==> src/rtl/bgpu_pkg.sv <==
// Shared types for the warp-level issue path.
// Latency: none (types only).
// Backpressure: n/a.
package bgpu_pkg;

  // Dispatch handshake state of the wait buffer.
  typedef enum logic [0:0] {
    WB_IDLE  = 1'b0,
    WB_OFFER = 1'b1
  } wait_buffer_state_e;

endpackage

==> src/rtl/wait_buffer_age_matrix.sv <==
// Age matrix over the wait-buffer slots: records relative insertion order and picks the oldest requester.
// Latency: order update takes effect the cycle after an insert; oldest-selection is combinational.
// Backpressure: none; the owner decides when an insert happens.
module wait_buffer_age_matrix #(
  parameter int unsigned Size     = 4,
  parameter int unsigned IdxWidth = $clog2(Size)
) (
  input  logic                clk_i,
  input  logic                rst_i,
  input  logic                insert_i,
  input  logic [IdxWidth-1:0] insert_idx_i,
  input  logic [Size-1:0]     valid_i,
  input  logic [Size-1:0]     req_i,
  output logic [Size-1:0]     oldest_oh_o,
  output logic [IdxWidth-1:0] oldest_idx_o
);

  // older_q[i][j] = 1 means slot i was filled before slot j.
  logic [Size-1:0][Size-1:0] older_q;

  // A new entry is younger than every currently valid entry and older than nothing.
  always_ff @(posedge clk_i) begin
    if (rst_i) begin
      older_q <= '0;
    end else if (insert_i) begin
      for (int j = 0; j < Size; j++) begin
        older_q[j][insert_idx_i] <= valid_i[j];
      end
      for (int j = 0; j < Size; j++) begin
        older_q[insert_idx_i][j] <= 1'b0;
      end
    end
  end

  // A requester wins when no other requester is older than it.
  always_comb begin
    logic blocked;
    blocked     = 1'b0;
    oldest_oh_o = '0;
    for (int i = 0; i < Size; i++) begin
      blocked = 1'b0;
      for (int j = 0; j < Size; j++) begin
        if (j != i && req_i[j] && older_q[j][i]) begin
          blocked = 1'b1;
        end
      end
      oldest_oh_o[i] = req_i[i] && !blocked;
    end
  end

  // Encode the one-hot winner into a slot index.
  always_comb begin
    oldest_idx_o = '0;
    for (int i = 0; i < Size; i++) begin
      if (oldest_oh_o[i]) begin
        oldest_idx_o = IdxWidth'(i);
      end
    end
  end

endmodule

==> src/rtl/wait_buffer.sv <==
// Per-warp out-of-order wait buffer: holds decoded instructions until their operands are woken, dispatches oldest ready first.
// Latency: ready insert -> dispatch_valid_o two cycles later; wakeup -> dispatch_valid_o two cycles later when idle.
// Backpressure: offered instruction is frozen while dispatch_ready_i is low; inserts are dropped when no slot is free.
module wait_buffer #(
  parameter int unsigned NumTags         = 8,
  parameter int unsigned TagWidth        = $clog2(NumTags),
  parameter int unsigned OperandsPerInst = 2,
  parameter int unsigned WaitBufferSize  = 4,
  parameter int unsigned InstWidth       = 32
) (
  input  logic                                     clk_i,
  input  logic                                     rst_i,
  output logic                                     space_available_o,
  output logic                                     empty_o,
  input  logic                                     insert_i,
  input  logic [TagWidth-1:0]                      tag_i,
  input  logic [InstWidth-1:0]                     inst_i,
  input  logic [OperandsPerInst-1:0]               operands_ready_i,
  input  logic [OperandsPerInst-1:0][TagWidth-1:0] operands_tag_i,
  input  logic                                     eu_valid_i,
  input  logic [TagWidth-1:0]                      eu_tag_i,
  output logic                                     dispatch_valid_o,
  input  logic                                     dispatch_ready_i,
  output logic [TagWidth-1:0]                      dispatch_tag_o,
  output logic [InstWidth-1:0]                     dispatch_inst_o
);

  import bgpu_pkg::*;

  localparam int unsigned IdxWidth = $clog2(WaitBufferSize);

  typedef logic [TagWidth-1:0]  tag_t;
  typedef logic [InstWidth-1:0] inst_t;

  typedef struct packed {
    logic                                     valid;
    tag_t                                     tag;
    inst_t                                    inst;
    logic [OperandsPerInst-1:0]               op_ready;
    logic [OperandsPerInst-1:0][TagWidth-1:0] op_tag;
  } entry_t;

  entry_t                    entries_q [WaitBufferSize];
  entry_t                    ins_entry;
  wait_buffer_state_e        state_q;
  logic [IdxWidth-1:0]       sel_q;
  logic [WaitBufferSize-1:0] valid_vec;
  logic [WaitBufferSize-1:0] cand_vec;
  logic [WaitBufferSize-1:0] req_vec;
  logic [WaitBufferSize-1:0] oldest_oh;
  logic [IdxWidth-1:0]       oldest_idx;
  logic [IdxWidth-1:0]       free_idx;
  logic                      oldest_valid;
  logic                      insert_fire;
  logic                      handshake;

  // Occupancy and readiness seen from registered state only.
  always_comb begin
    valid_vec = '0;
    cand_vec  = '0;
    for (int i = 0; i < WaitBufferSize; i++) begin
      valid_vec[i] = entries_q[i].valid;
      cand_vec[i]  = entries_q[i].valid && (&entries_q[i].op_ready);
    end
  end

  // Lowest-index free slot; scanning downward lets the lowest one win.
  always_comb begin
    free_idx = '0;
    for (int i = WaitBufferSize - 1; i >= 0; i--) begin
      if (!valid_vec[i]) begin
        free_idx = IdxWidth'(i);
      end
    end
  end

  assign space_available_o = !(&valid_vec);
  assign empty_o           = !(|valid_vec);
  assign insert_fire       = insert_i && space_available_o;
  assign handshake         = (state_q == WB_OFFER) && dispatch_ready_i;

  // The entry being offered is excluded so a handshake can chain straight to the next candidate.
  always_comb begin
    req_vec = cand_vec;
    if (state_q == WB_OFFER) begin
      req_vec[sel_q] = 1'b0;
    end
  end

  wait_buffer_age_matrix #(
    .Size     (WaitBufferSize),
    .IdxWidth (IdxWidth)
  ) i_age_matrix (
    .clk_i        (clk_i),
    .rst_i        (rst_i),
    .insert_i     (insert_fire),
    .insert_idx_i (free_idx),
    .valid_i      (valid_vec),
    .req_i        (req_vec),
    .oldest_oh_o  (oldest_oh),
    .oldest_idx_o (oldest_idx)
  );

  assign oldest_valid = |oldest_oh;

  // New entry image; a writeback in the same cycle already counts as ready.
  always_comb begin
    ins_entry       = '0;
    ins_entry.valid = 1'b1;
    ins_entry.tag   = tag_i;
    ins_entry.inst  = inst_i;
    ins_entry.op_tag = operands_tag_i;
    for (int o = 0; o < OperandsPerInst; o++) begin
      ins_entry.op_ready[o] = operands_ready_i[o] ||
                              (eu_valid_i && (eu_tag_i == operands_tag_i[o]));
    end
  end

  // Entry array: wakeup snooping, freeing on handshake, filling on insert.
  always_ff @(posedge clk_i) begin
    if (rst_i) begin
      for (int i = 0; i < WaitBufferSize; i++) begin
        entries_q[i].valid <= 1'b0;
      end
    end else begin
      for (int i = 0; i < WaitBufferSize; i++) begin
        if (eu_valid_i) begin
          for (int o = 0; o < OperandsPerInst; o++) begin
            if (entries_q[i].op_tag[o] == eu_tag_i) begin
              entries_q[i].op_ready[o] <= 1'b1;
            end
          end
        end
        if (handshake && (sel_q == IdxWidth'(i))) begin
          entries_q[i].valid <= 1'b0;
        end
        if (insert_fire && (free_idx == IdxWidth'(i))) begin
          entries_q[i] <= ins_entry;
        end
      end
    end
  end

  // Dispatch handshake: latch the oldest candidate, hold it until accepted.
  always_ff @(posedge clk_i) begin
    if (rst_i) begin
      state_q <= WB_IDLE;
      sel_q   <= '0;
    end else begin
      case (state_q)
        WB_IDLE: begin
          if (oldest_valid) begin
            sel_q   <= oldest_idx;
            state_q <= WB_OFFER;
          end
        end
        WB_OFFER: begin
          if (dispatch_ready_i) begin
            if (oldest_valid) begin
              sel_q <= oldest_idx;
            end else begin
              state_q <= WB_IDLE;
            end
          end
        end
        default: begin
          state_q <= WB_IDLE;
        end
      endcase
    end
  end

  // Outputs come from the state register and the selected entry; zero when nothing is offered.
  always_comb begin
    dispatch_valid_o = (state_q == WB_OFFER);
    dispatch_tag_o   = '0;
    dispatch_inst_o  = '0;
    if (dispatch_valid_o) begin
      dispatch_tag_o  = entries_q[sel_q].tag;
      dispatch_inst_o = entries_q[sel_q].inst;
    end
  end

  // Flag inserts attempted with no free slot; such a request is dropped.
  always_ff @(posedge clk_i) begin
    if (!rst_i && insert_i) begin
      assert (space_available_o) else $warning("wait_buffer: insert while full ignored");
    end
  end

endmodule

==> config.mk <==
export PLATFORM = asap7
export DESIGN_NAME = wait_buffer
export DESIGN_NICKNAME = d
export VERILOG_FILES = /design/src/rtl/bgpu_pkg.sv /design/src/rtl/wait_buffer_age_matrix.sv /design/src/rtl/wait_buffer.sv
export SDC_FILE = /design/constraint.sdc
export NUM_CORES = 1
export LEC_CHECK = 0
export BUFFER_PORTS_ARGS = -buffer_cell BUFx2_ASAP7_75t_R
export CAP_MARGIN = 15
export CORE_MARGIN = 3
export CORE_UTILIZATION = 60
export CORNER = BC
export CTS_CLUSTER_DIAMETER = 5
export CTS_CLUSTER_SIZE = 8
export DETAILED_ROUTE_END_ITERATION = 6
export PLACE_DENSITY = 0.82
export SETUP_SLACK_MARGIN = 2.0
export SLEW_MARGIN = 20
export SYNTH_ARGS = -nofsm -noshare
export SYNTH_HDL_FRONTEND = slang
export SYNTH_SLANG_ARGS = --single-unit
==> constraint.sdc <==
# times in ps, capacitances in fF
create_clock -name clk_i -period 330 [get_ports clk_i]
set_input_delay 0 -clock clk_i [delete_from_list [all_inputs] [get_ports clk_i]]
set_output_delay 0 -clock clk_i [all_outputs]
set_load 1 [all_outputs]
==> flow_metrics.tcl, run 1 <==
set metrics [dict create \
    antenna_cells 0 \
    period_minus_slack_ps 281 \
    yosysWarningCount 1 \
    final_common_cell "BUFx2" \
    clockBufferDepth 2 \
    tns_ps 0 \
    crit_path_end_kind "primary output" \
    cts_root_buf "BUFx4" \
    fin_crit_sh_pct 85.0 \
    final_cell_mix "BUFx2, DFFHQNx1, AO21x1" \
    first_global_vias 9004 \
    crit_required_ps 330 \
    core_sq_um 217 \
    synth_cells 1006 \
    cts_setup_buffers 0 \
    syn_to_final_growth_pct 19.7 \
    multiInputGateArea_sq_um 65.4 \
    grt_max_degree 38 \
    dr.pass1.iters 4 \
    drtIter0Drc 243 \
    clock_latency_ps 64 \
    cts_inserted_buffers 17 \
    grt_pass1_wl_mm 4.39 \
    r2r-start "entries_q[0][43]" \
    clock_skew_ps 3.98 \
    hold_class "primary input to flip-flop" \
    die_area_sq_um 437 \
    finalMaxSlewViolations 0 \
    critical_path_class "flip-flop to primary output" \
    fmax_mhz 3560 \
    start_kind "flip-flop" \
    cts_resized 0 \
    regArea_sq_um 56.3 \
    avgSynthCellArea_sq_um 0.132 \
    tightestPinTransition_ps 167 \
    status "completed" \
    synth_top_area_share_pct 42.3 \
    drt_wl_total_mm 2.80 \
    ant_nets 0 \
    via_count 9683 \
    clk_pin_slew_ps 13 \
    dp_hpwl_mm 1.72 \
    hold_viol 0 \
    rsz0062_at_grt "no" \
    cts_tree "done" \
    ys.flop_type "DFFHQNx1" \
    synthesis.area_sq_um 133 \
    synth_cell_types 36 \
    cp.arrival_ps 281 \
    gr-total-overflow 0 \
    p_leak_uw 0.103 \
    fp-row-count 54 \
    synth_top_area_cell "DFFHQNx1" \
    fp.dieW_microns 20.9 \
    routed_via_density 6.88 \
    h-tree-depth 4 \
    crit_fanout 37 \
    drv_cap 0 \
    ys_ff_latch 193 \
    grt_usage_pct 7.62 \
    dp_cells 1141 \
    synth-seq-area-share_pct 42.3 \
    route.detailed.drc 0 \
    drive_gt1_share_pct 50.7 \
    fillerInstances 978 \
    fin_nets 1337 \
    setup_viol 0 \
    initial_utilization_pct 61.5 \
    powerDensity_mw_per_mm2 17000 \
    fin_cells 1407 \
    synth_area_leaders "DFFHQNx1, AO21x1, NOR2x1" \
    irDropWorstVdd_mv 6.87 \
    slew_headroom_pct 48.0 \
    portBuffers 88 \
    wire_per_inst_microns 1.99 \
    rr_worst_depth 8 \
    synthArstFlopShare_pct 0 \
    place.gp.congestion 0.533 \
    whs_path_depth 6 \
    min_from "tag_i[1]" \
    fp.dieH_microns 20.9 \
    ios 89 \
    syn_nets 1057 \
    cts_num_sinks 193 \
]
-- per-stage QoR --
| stage | hold slack, ps | util (%) | worst slack (ps) | area (sq um) | power, uW |
|---|---|---|---|---|---|
| after floorplan | 3.58 | - | 148 | 133 | 1800 |
| after detailed placement | 19.5 | 63.2 | 79.1 | 137 | 1880 |
| after CTS | 0.585 | 73.6 | 54.1 | 159 | 2710 |
| final | 2.68 | 73.6 | 49.4 | 159 | 2720 |
| after global routing | 0.150 | 73.6 | 39.8 | 159 | 2780 |
| after global placement | 19.6 | 63.2 | 82.1 | 137 | 1870 |
-- state kept, by name (all words and copies together) (netlist names), named ones only --
| signal | cells |
|---|---|
| dispatch_valid_o | 1 |
| entries_q | 176 |
| i_age_matrix.older_q | 12 |
| sel_q | 2 |
-- final cells by class --
type                            instances  area share (%)
Multi-Input combinational cell        651            41.1
Sequential cell                       193            35.3
Timing Repair Buffer                  336            15.7
Clock buffer                           30            3.39
Inverter                               87            2.42
Tap cell                              108            1.98
Clock inverter                          2          0.0915
-- cell families (layout without fill, tap and decap cells) --
family                    count (synthesis)  after routing  synth area share, %
buffers and inverters                   162            455                 8.64
xor gates and xnor gates                 30             30                 3.61
AOI/OAI and AO/OA                       311            311                 24.5
and+or+nand+nor                         310            310                 21.0
DFF                                     193            193                 42.3
-- power breakdown --
part	leakage, uW	internal [uW]	switching, uW
Combinational	0.0676	418	258
Clock	0.00511	447	315
Sequential	0.0298	1150	128
Total	0.103	2010	702
-- path summary, 6_finish.rpt --
| path | endpoint | slack (ps) |
|---|---|---|
| max | dispatch_inst_o[10] | 49 |
| max reg2reg | entries_q[2][33] | 64 |
| min reg2reg | i_age_matrix.older_q[7] | 38 |
| min | entries_q[2][41] | 3 |
-- timing repair --
action,4_1_cts,5_1_grt
endpoints found under the hold margin,193,0
hold buffers,234,0
setup endpoints to repair,0,0
-- worst max-delay path, stage by stage (launching register included) --
cell and delay, ps:
DFFHQNx3 83, BUFx3 47, NAND2x1 15, OA211x2 21
OA21x2 16, BUFx2 14
-- routing by layer --
layer	GRT usage, %	up-vias	wire length [microns]
M6	0	0	0
M4	2.39	88	268
M7	0	-	0
M3	15.9	539	1370
M2	16.3	5151	1050
M1	-	3905	-
M5	2.22	0	108
-- Yosys cell counts (2+ instances only) --
cell / number
DFFHQNx1: 193
AO21x1: 117
NOR2x1: 105
INVx1: 84
NAND2x1: 75
OA211x2: 73
AND2x2: 72
AO21x2: 52
BUFx2: 43
OA21x2: 39
XNOR2x2: 30
AOI21x1: 15
OR4x1: 15
BUFx3: 14
AND3x1: 13
BUFx6f: 11
AND4x1: 6
BUFx12f: 6
OR2x2: 6
OR3x1: 6
AO31x2: 4
AOI211x1: 4
NOR2x2: 4
AO221x1: 3
INVx2: 3
NOR3x1: 2
OR5x1: 2
No activity file was read; power rests on OpenSTA's default activity.
==> run 2: changes to the inputs <==
--- a/config.mk
+++ b/config.mk
@@ -5,6 +5,7 @@
 export SDC_FILE = /design/constraint.sdc
 export NUM_CORES = 1
 export LEC_CHECK = 0
+export ABC_AREA = 1
 export BUFFER_PORTS_ARGS = -buffer_cell BUFx2_ASAP7_75t_R
 export CAP_MARGIN = 15
 export CORE_MARGIN = 3
==> run 2 against run 1 <==
Compared with the run above:
- routed wire length down 2.0%
- combinational power is 16% higher
- highest routed layer unchanged
- synthesized cell count down 4.6%
- first-iteration DRC count shrank 21%
- final cell count is 3.0% lower
- via count is 2.3% lower
- critical path type is now flip-flop to flip-flop
- non-clock buffer count is 4 higher
- sequential share of layout area grew 0.43 points
- clock power decreased by 5.0%
- register-to-register slack lost 6 ps
==> flow_metrics.tcl, run 2 <==
set metrics [dict create \
    dr.pass1.iters 4 \
    start_kind "flip-flop" \
    final_cell_mix "BUFx2, AO21x1, DFFHQNx1" \
    p_leak_uw 0.0993 \
    grt_usage_pct 7.53 \
    synthTopCellsByCount "AO21x1, DFFHQNx1, NAND2x1" \
    routed_via_density 6.93 \
    synth_top_area_cell "DFFHQNx1" \
    grt_pass1_wl_mm 4.33 \
    switching_power_uw 779 \
    cp.arrival_ps 328 \
    synth.most_common_cell "AO21x1" \
    synth_top_area_share_pct 43.3 \
    via_count 9461 \
    fmax_mhz 3670 \
    dp_cells 1096 \
    clk_pin_slew_ps 16 \
    critical_path_class "flip-flop to flip-flop" \
    cts_root_buf "BUFx4" \
    place.gp.congestion 0.532 \
    cts_num_sinks 193 \
    clock_latency_ps 65 \
    gr-total-overflow 0 \
    dp_hpwl_mm 1.68 \
    ant_nets 0 \
    fin_nets 1297 \
    power_frac_comb_pct 27.6 \
    avgSynthCellArea_sq_um 0.136 \
    synthArstFlopShare_pct 0 \
    cts_resized 0 \
    h-tree-depth 4 \
    cts_setup_buffers 0 \
    wire_per_inst_microns 2.01 \
    clockBufferDepth 2 \
    wl_m4_microns 298 \
    tightestPinTransition_ps 207 \
    yosysWarningCount 1 \
    synth-seq-area-share_pct 43.3 \
    route.detailed.drc 0 \
    power_frac_clock_pct 25.4 \
    slew_headroom_pct 35.3 \
    finalMaxSlewViolations 0 \
    synthesis.area_sq_um 130 \
    use_m4_pct 2.74 \
    period_minus_slack_ps 272 \
    fp.dieW_microns 20.7 \
    drtIter0Drc 193 \
    ys.flop_type "DFFHQNx1" \
    syn_nets 1011 \
    hold_viol 0 \
    grt_max_degree 71 \
    p_sw_share_pct 27.3 \
    grt-busiest-layer "M2" \
    cts.hold.buffers_added 227 \
    crit_fanout 37 \
    wl_m3_mm 1.31 \
    cts_inserted_buffers 17 \
    first_global_vias 8870 \
    synth_area_leaders "DFFHQNx1, AO21x1, OA21x2" \
    final_common_cell "BUFx2" \
    syn_to_final_growth_pct 21.0 \
    powerDensity_mw_per_mm2 18100 \
    drv_cap 0 \
    rsz0062_at_grt "no" \
    drt_wl_total_mm 2.74 \
    synth_cells 960 \
    tns_ps 0 \
    fin_cells 1365 \
    irDropWorstVdd_mv 6.85 \
    die_area_sq_um 430 \
    use_m3_pct 15.3 \
    ios 89 \
    p_int_uw 2070 \
    biggestRegsByFlops "entries_q: 176 flops, i_age_matrix.older_q: 12 flops, sel_q: 2 flops" \
    cts_tree "done" \
    p_seq_share_pct 47.0 \
    hold_class "primary input to flip-flop" \
    drive_gt1_share_pct 43.2 \
    antenna_cells 0 \
    crit_path_end_kind "flip-flop" \
    portBuffers 88 \
    fp-row-count 53 \
    ys_ff_latch 193 \
    m2_usage_pct 16.6 \
    largest_reg_flops 176 \
    initial_utilization_pct 61.9 \
    status "completed" \
    clock_skew_ps 6.31 \
    fp.dieH_microns 20.7 \
    core_sq_um 210 \
    setup_viol 0 \
    wl_m2_mm 1.04 \
    top_register "entries_q" \
    fillerInstances 908 \
    fin_crit_sh_pct 82.5 \
    crit_required_ps 385 \
    synth_cell_types 35 \
]
==> run 2: changes by cell type in the layout (fill, tap and decap cells not counted), sizes merged, moves of 5 or more <==
| cell | change |
|---|---|
| AND2 | -71 |
| NAND2 | +29 |
| OR2 | -5 |
| OA211 | -65 |
| NOR2 | -13 |
| OR4 | -9 |
| AOI21 | +24 |
| OAI21 | +10 |
| AO21 | +57 |
| OA21 | +51 |
| AND4 | -5 |
| NAND3 | +16 |
| OR3 | -5 |
| INV | -47 |
==> run 2: final timing paths <==
kind / from / endpoint / slack (ps) / cells after the start
min reg2reg: i_age_matrix.older_q[12] / i_age_matrix.older_q[12] / 43 / 1
max: entries_q[1][43] / entries_q[3][38] / 58 / 10
max reg2reg: entries_q[1][43] / entries_q[3][38] / 58 / 10
min: dispatch_ready_i / entries_q[3][43] / 0.4 / 7
==> run 2: area by class of cell <==
cell class              instances  area (sq um)  share of cell area [%]
clock inverters                 5         0.481                   0.306
well taps                     106          3.09                    1.96
flip-flops and latches        193          56.3                    35.8
inverters                      37          1.78                    1.13
multi-input cells             657          65.6                    41.7
repair buffers                340          25.4                    16.1
clock buffers                  27          4.75                    3.02
==> run 2: power by group through the flow <==
| stage | clock network [uW] | logic [uW] | registers, uW |
|---|---|---|---|
| after CTS | 724 | 776 | 1340 |
| after floorplan | 0 | 586 | 1340 |
| after global routing | 752 | 820 | 1350 |
| after global placement | 0 | 651 | 1370 |
| final | 725 | 787 | 1340 |
| after detailed placement | 0 | 657 | 1370 |
==> run 2: critical path, cell delays in order, from the launching register on <==
cell and delay (ps):
DFFHQNx1 58, INVx4 15, AND3x2 27, NAND2x2 9
AND3x4 21, NAND2x2 17, INVx4 26, BUFx6f 31
NOR2x1 11, AO21x1 13, BUFx2 13
==> run 2: per-stage QoR <==
step | hold WS [ps] | setup slack, ps | cell area, sq um | power [uW] | utilization (%)
after floorplan | 3.58 | 120 | 130 | 1930 | -
after global placement | 19.7 | 77.1 | 135 | 2020 | 64.2
after detailed placement | 19.7 | 74.6 | 135 | 2030 | 64.2
after CTS | -28.9 | 62.9 | 157 | 2840 | 74.5
after global routing | 0.292 | 48.2 | 157 | 2920 | 74.9
final | 0.354 | 57.7 | 157 | 2850 | 74.9
==> run 2: kinds of logic after synthesis <==
family	Yosys count	share of synthesized area [%]
and+or+nand+nor	249	18.4
xor gates and xnor gates	29	3.58
AOI/OAI and AO/OA	379	28.4
buffers and inverters	110	6.38
DFF	193	43.3
==> run 2: layer usage <==
| metal | vias to the layer above | share of wire [%] |
|---|---|---|
| M1 | 3811 | - |
| M2 | 5042 | 38 |
| M3 | 540 | 48 |
| M4 | 68 | 11 |
| M5 | 0 | 3.6 |
| M6 | 0 | 0 |
| M7 | - | 0 |
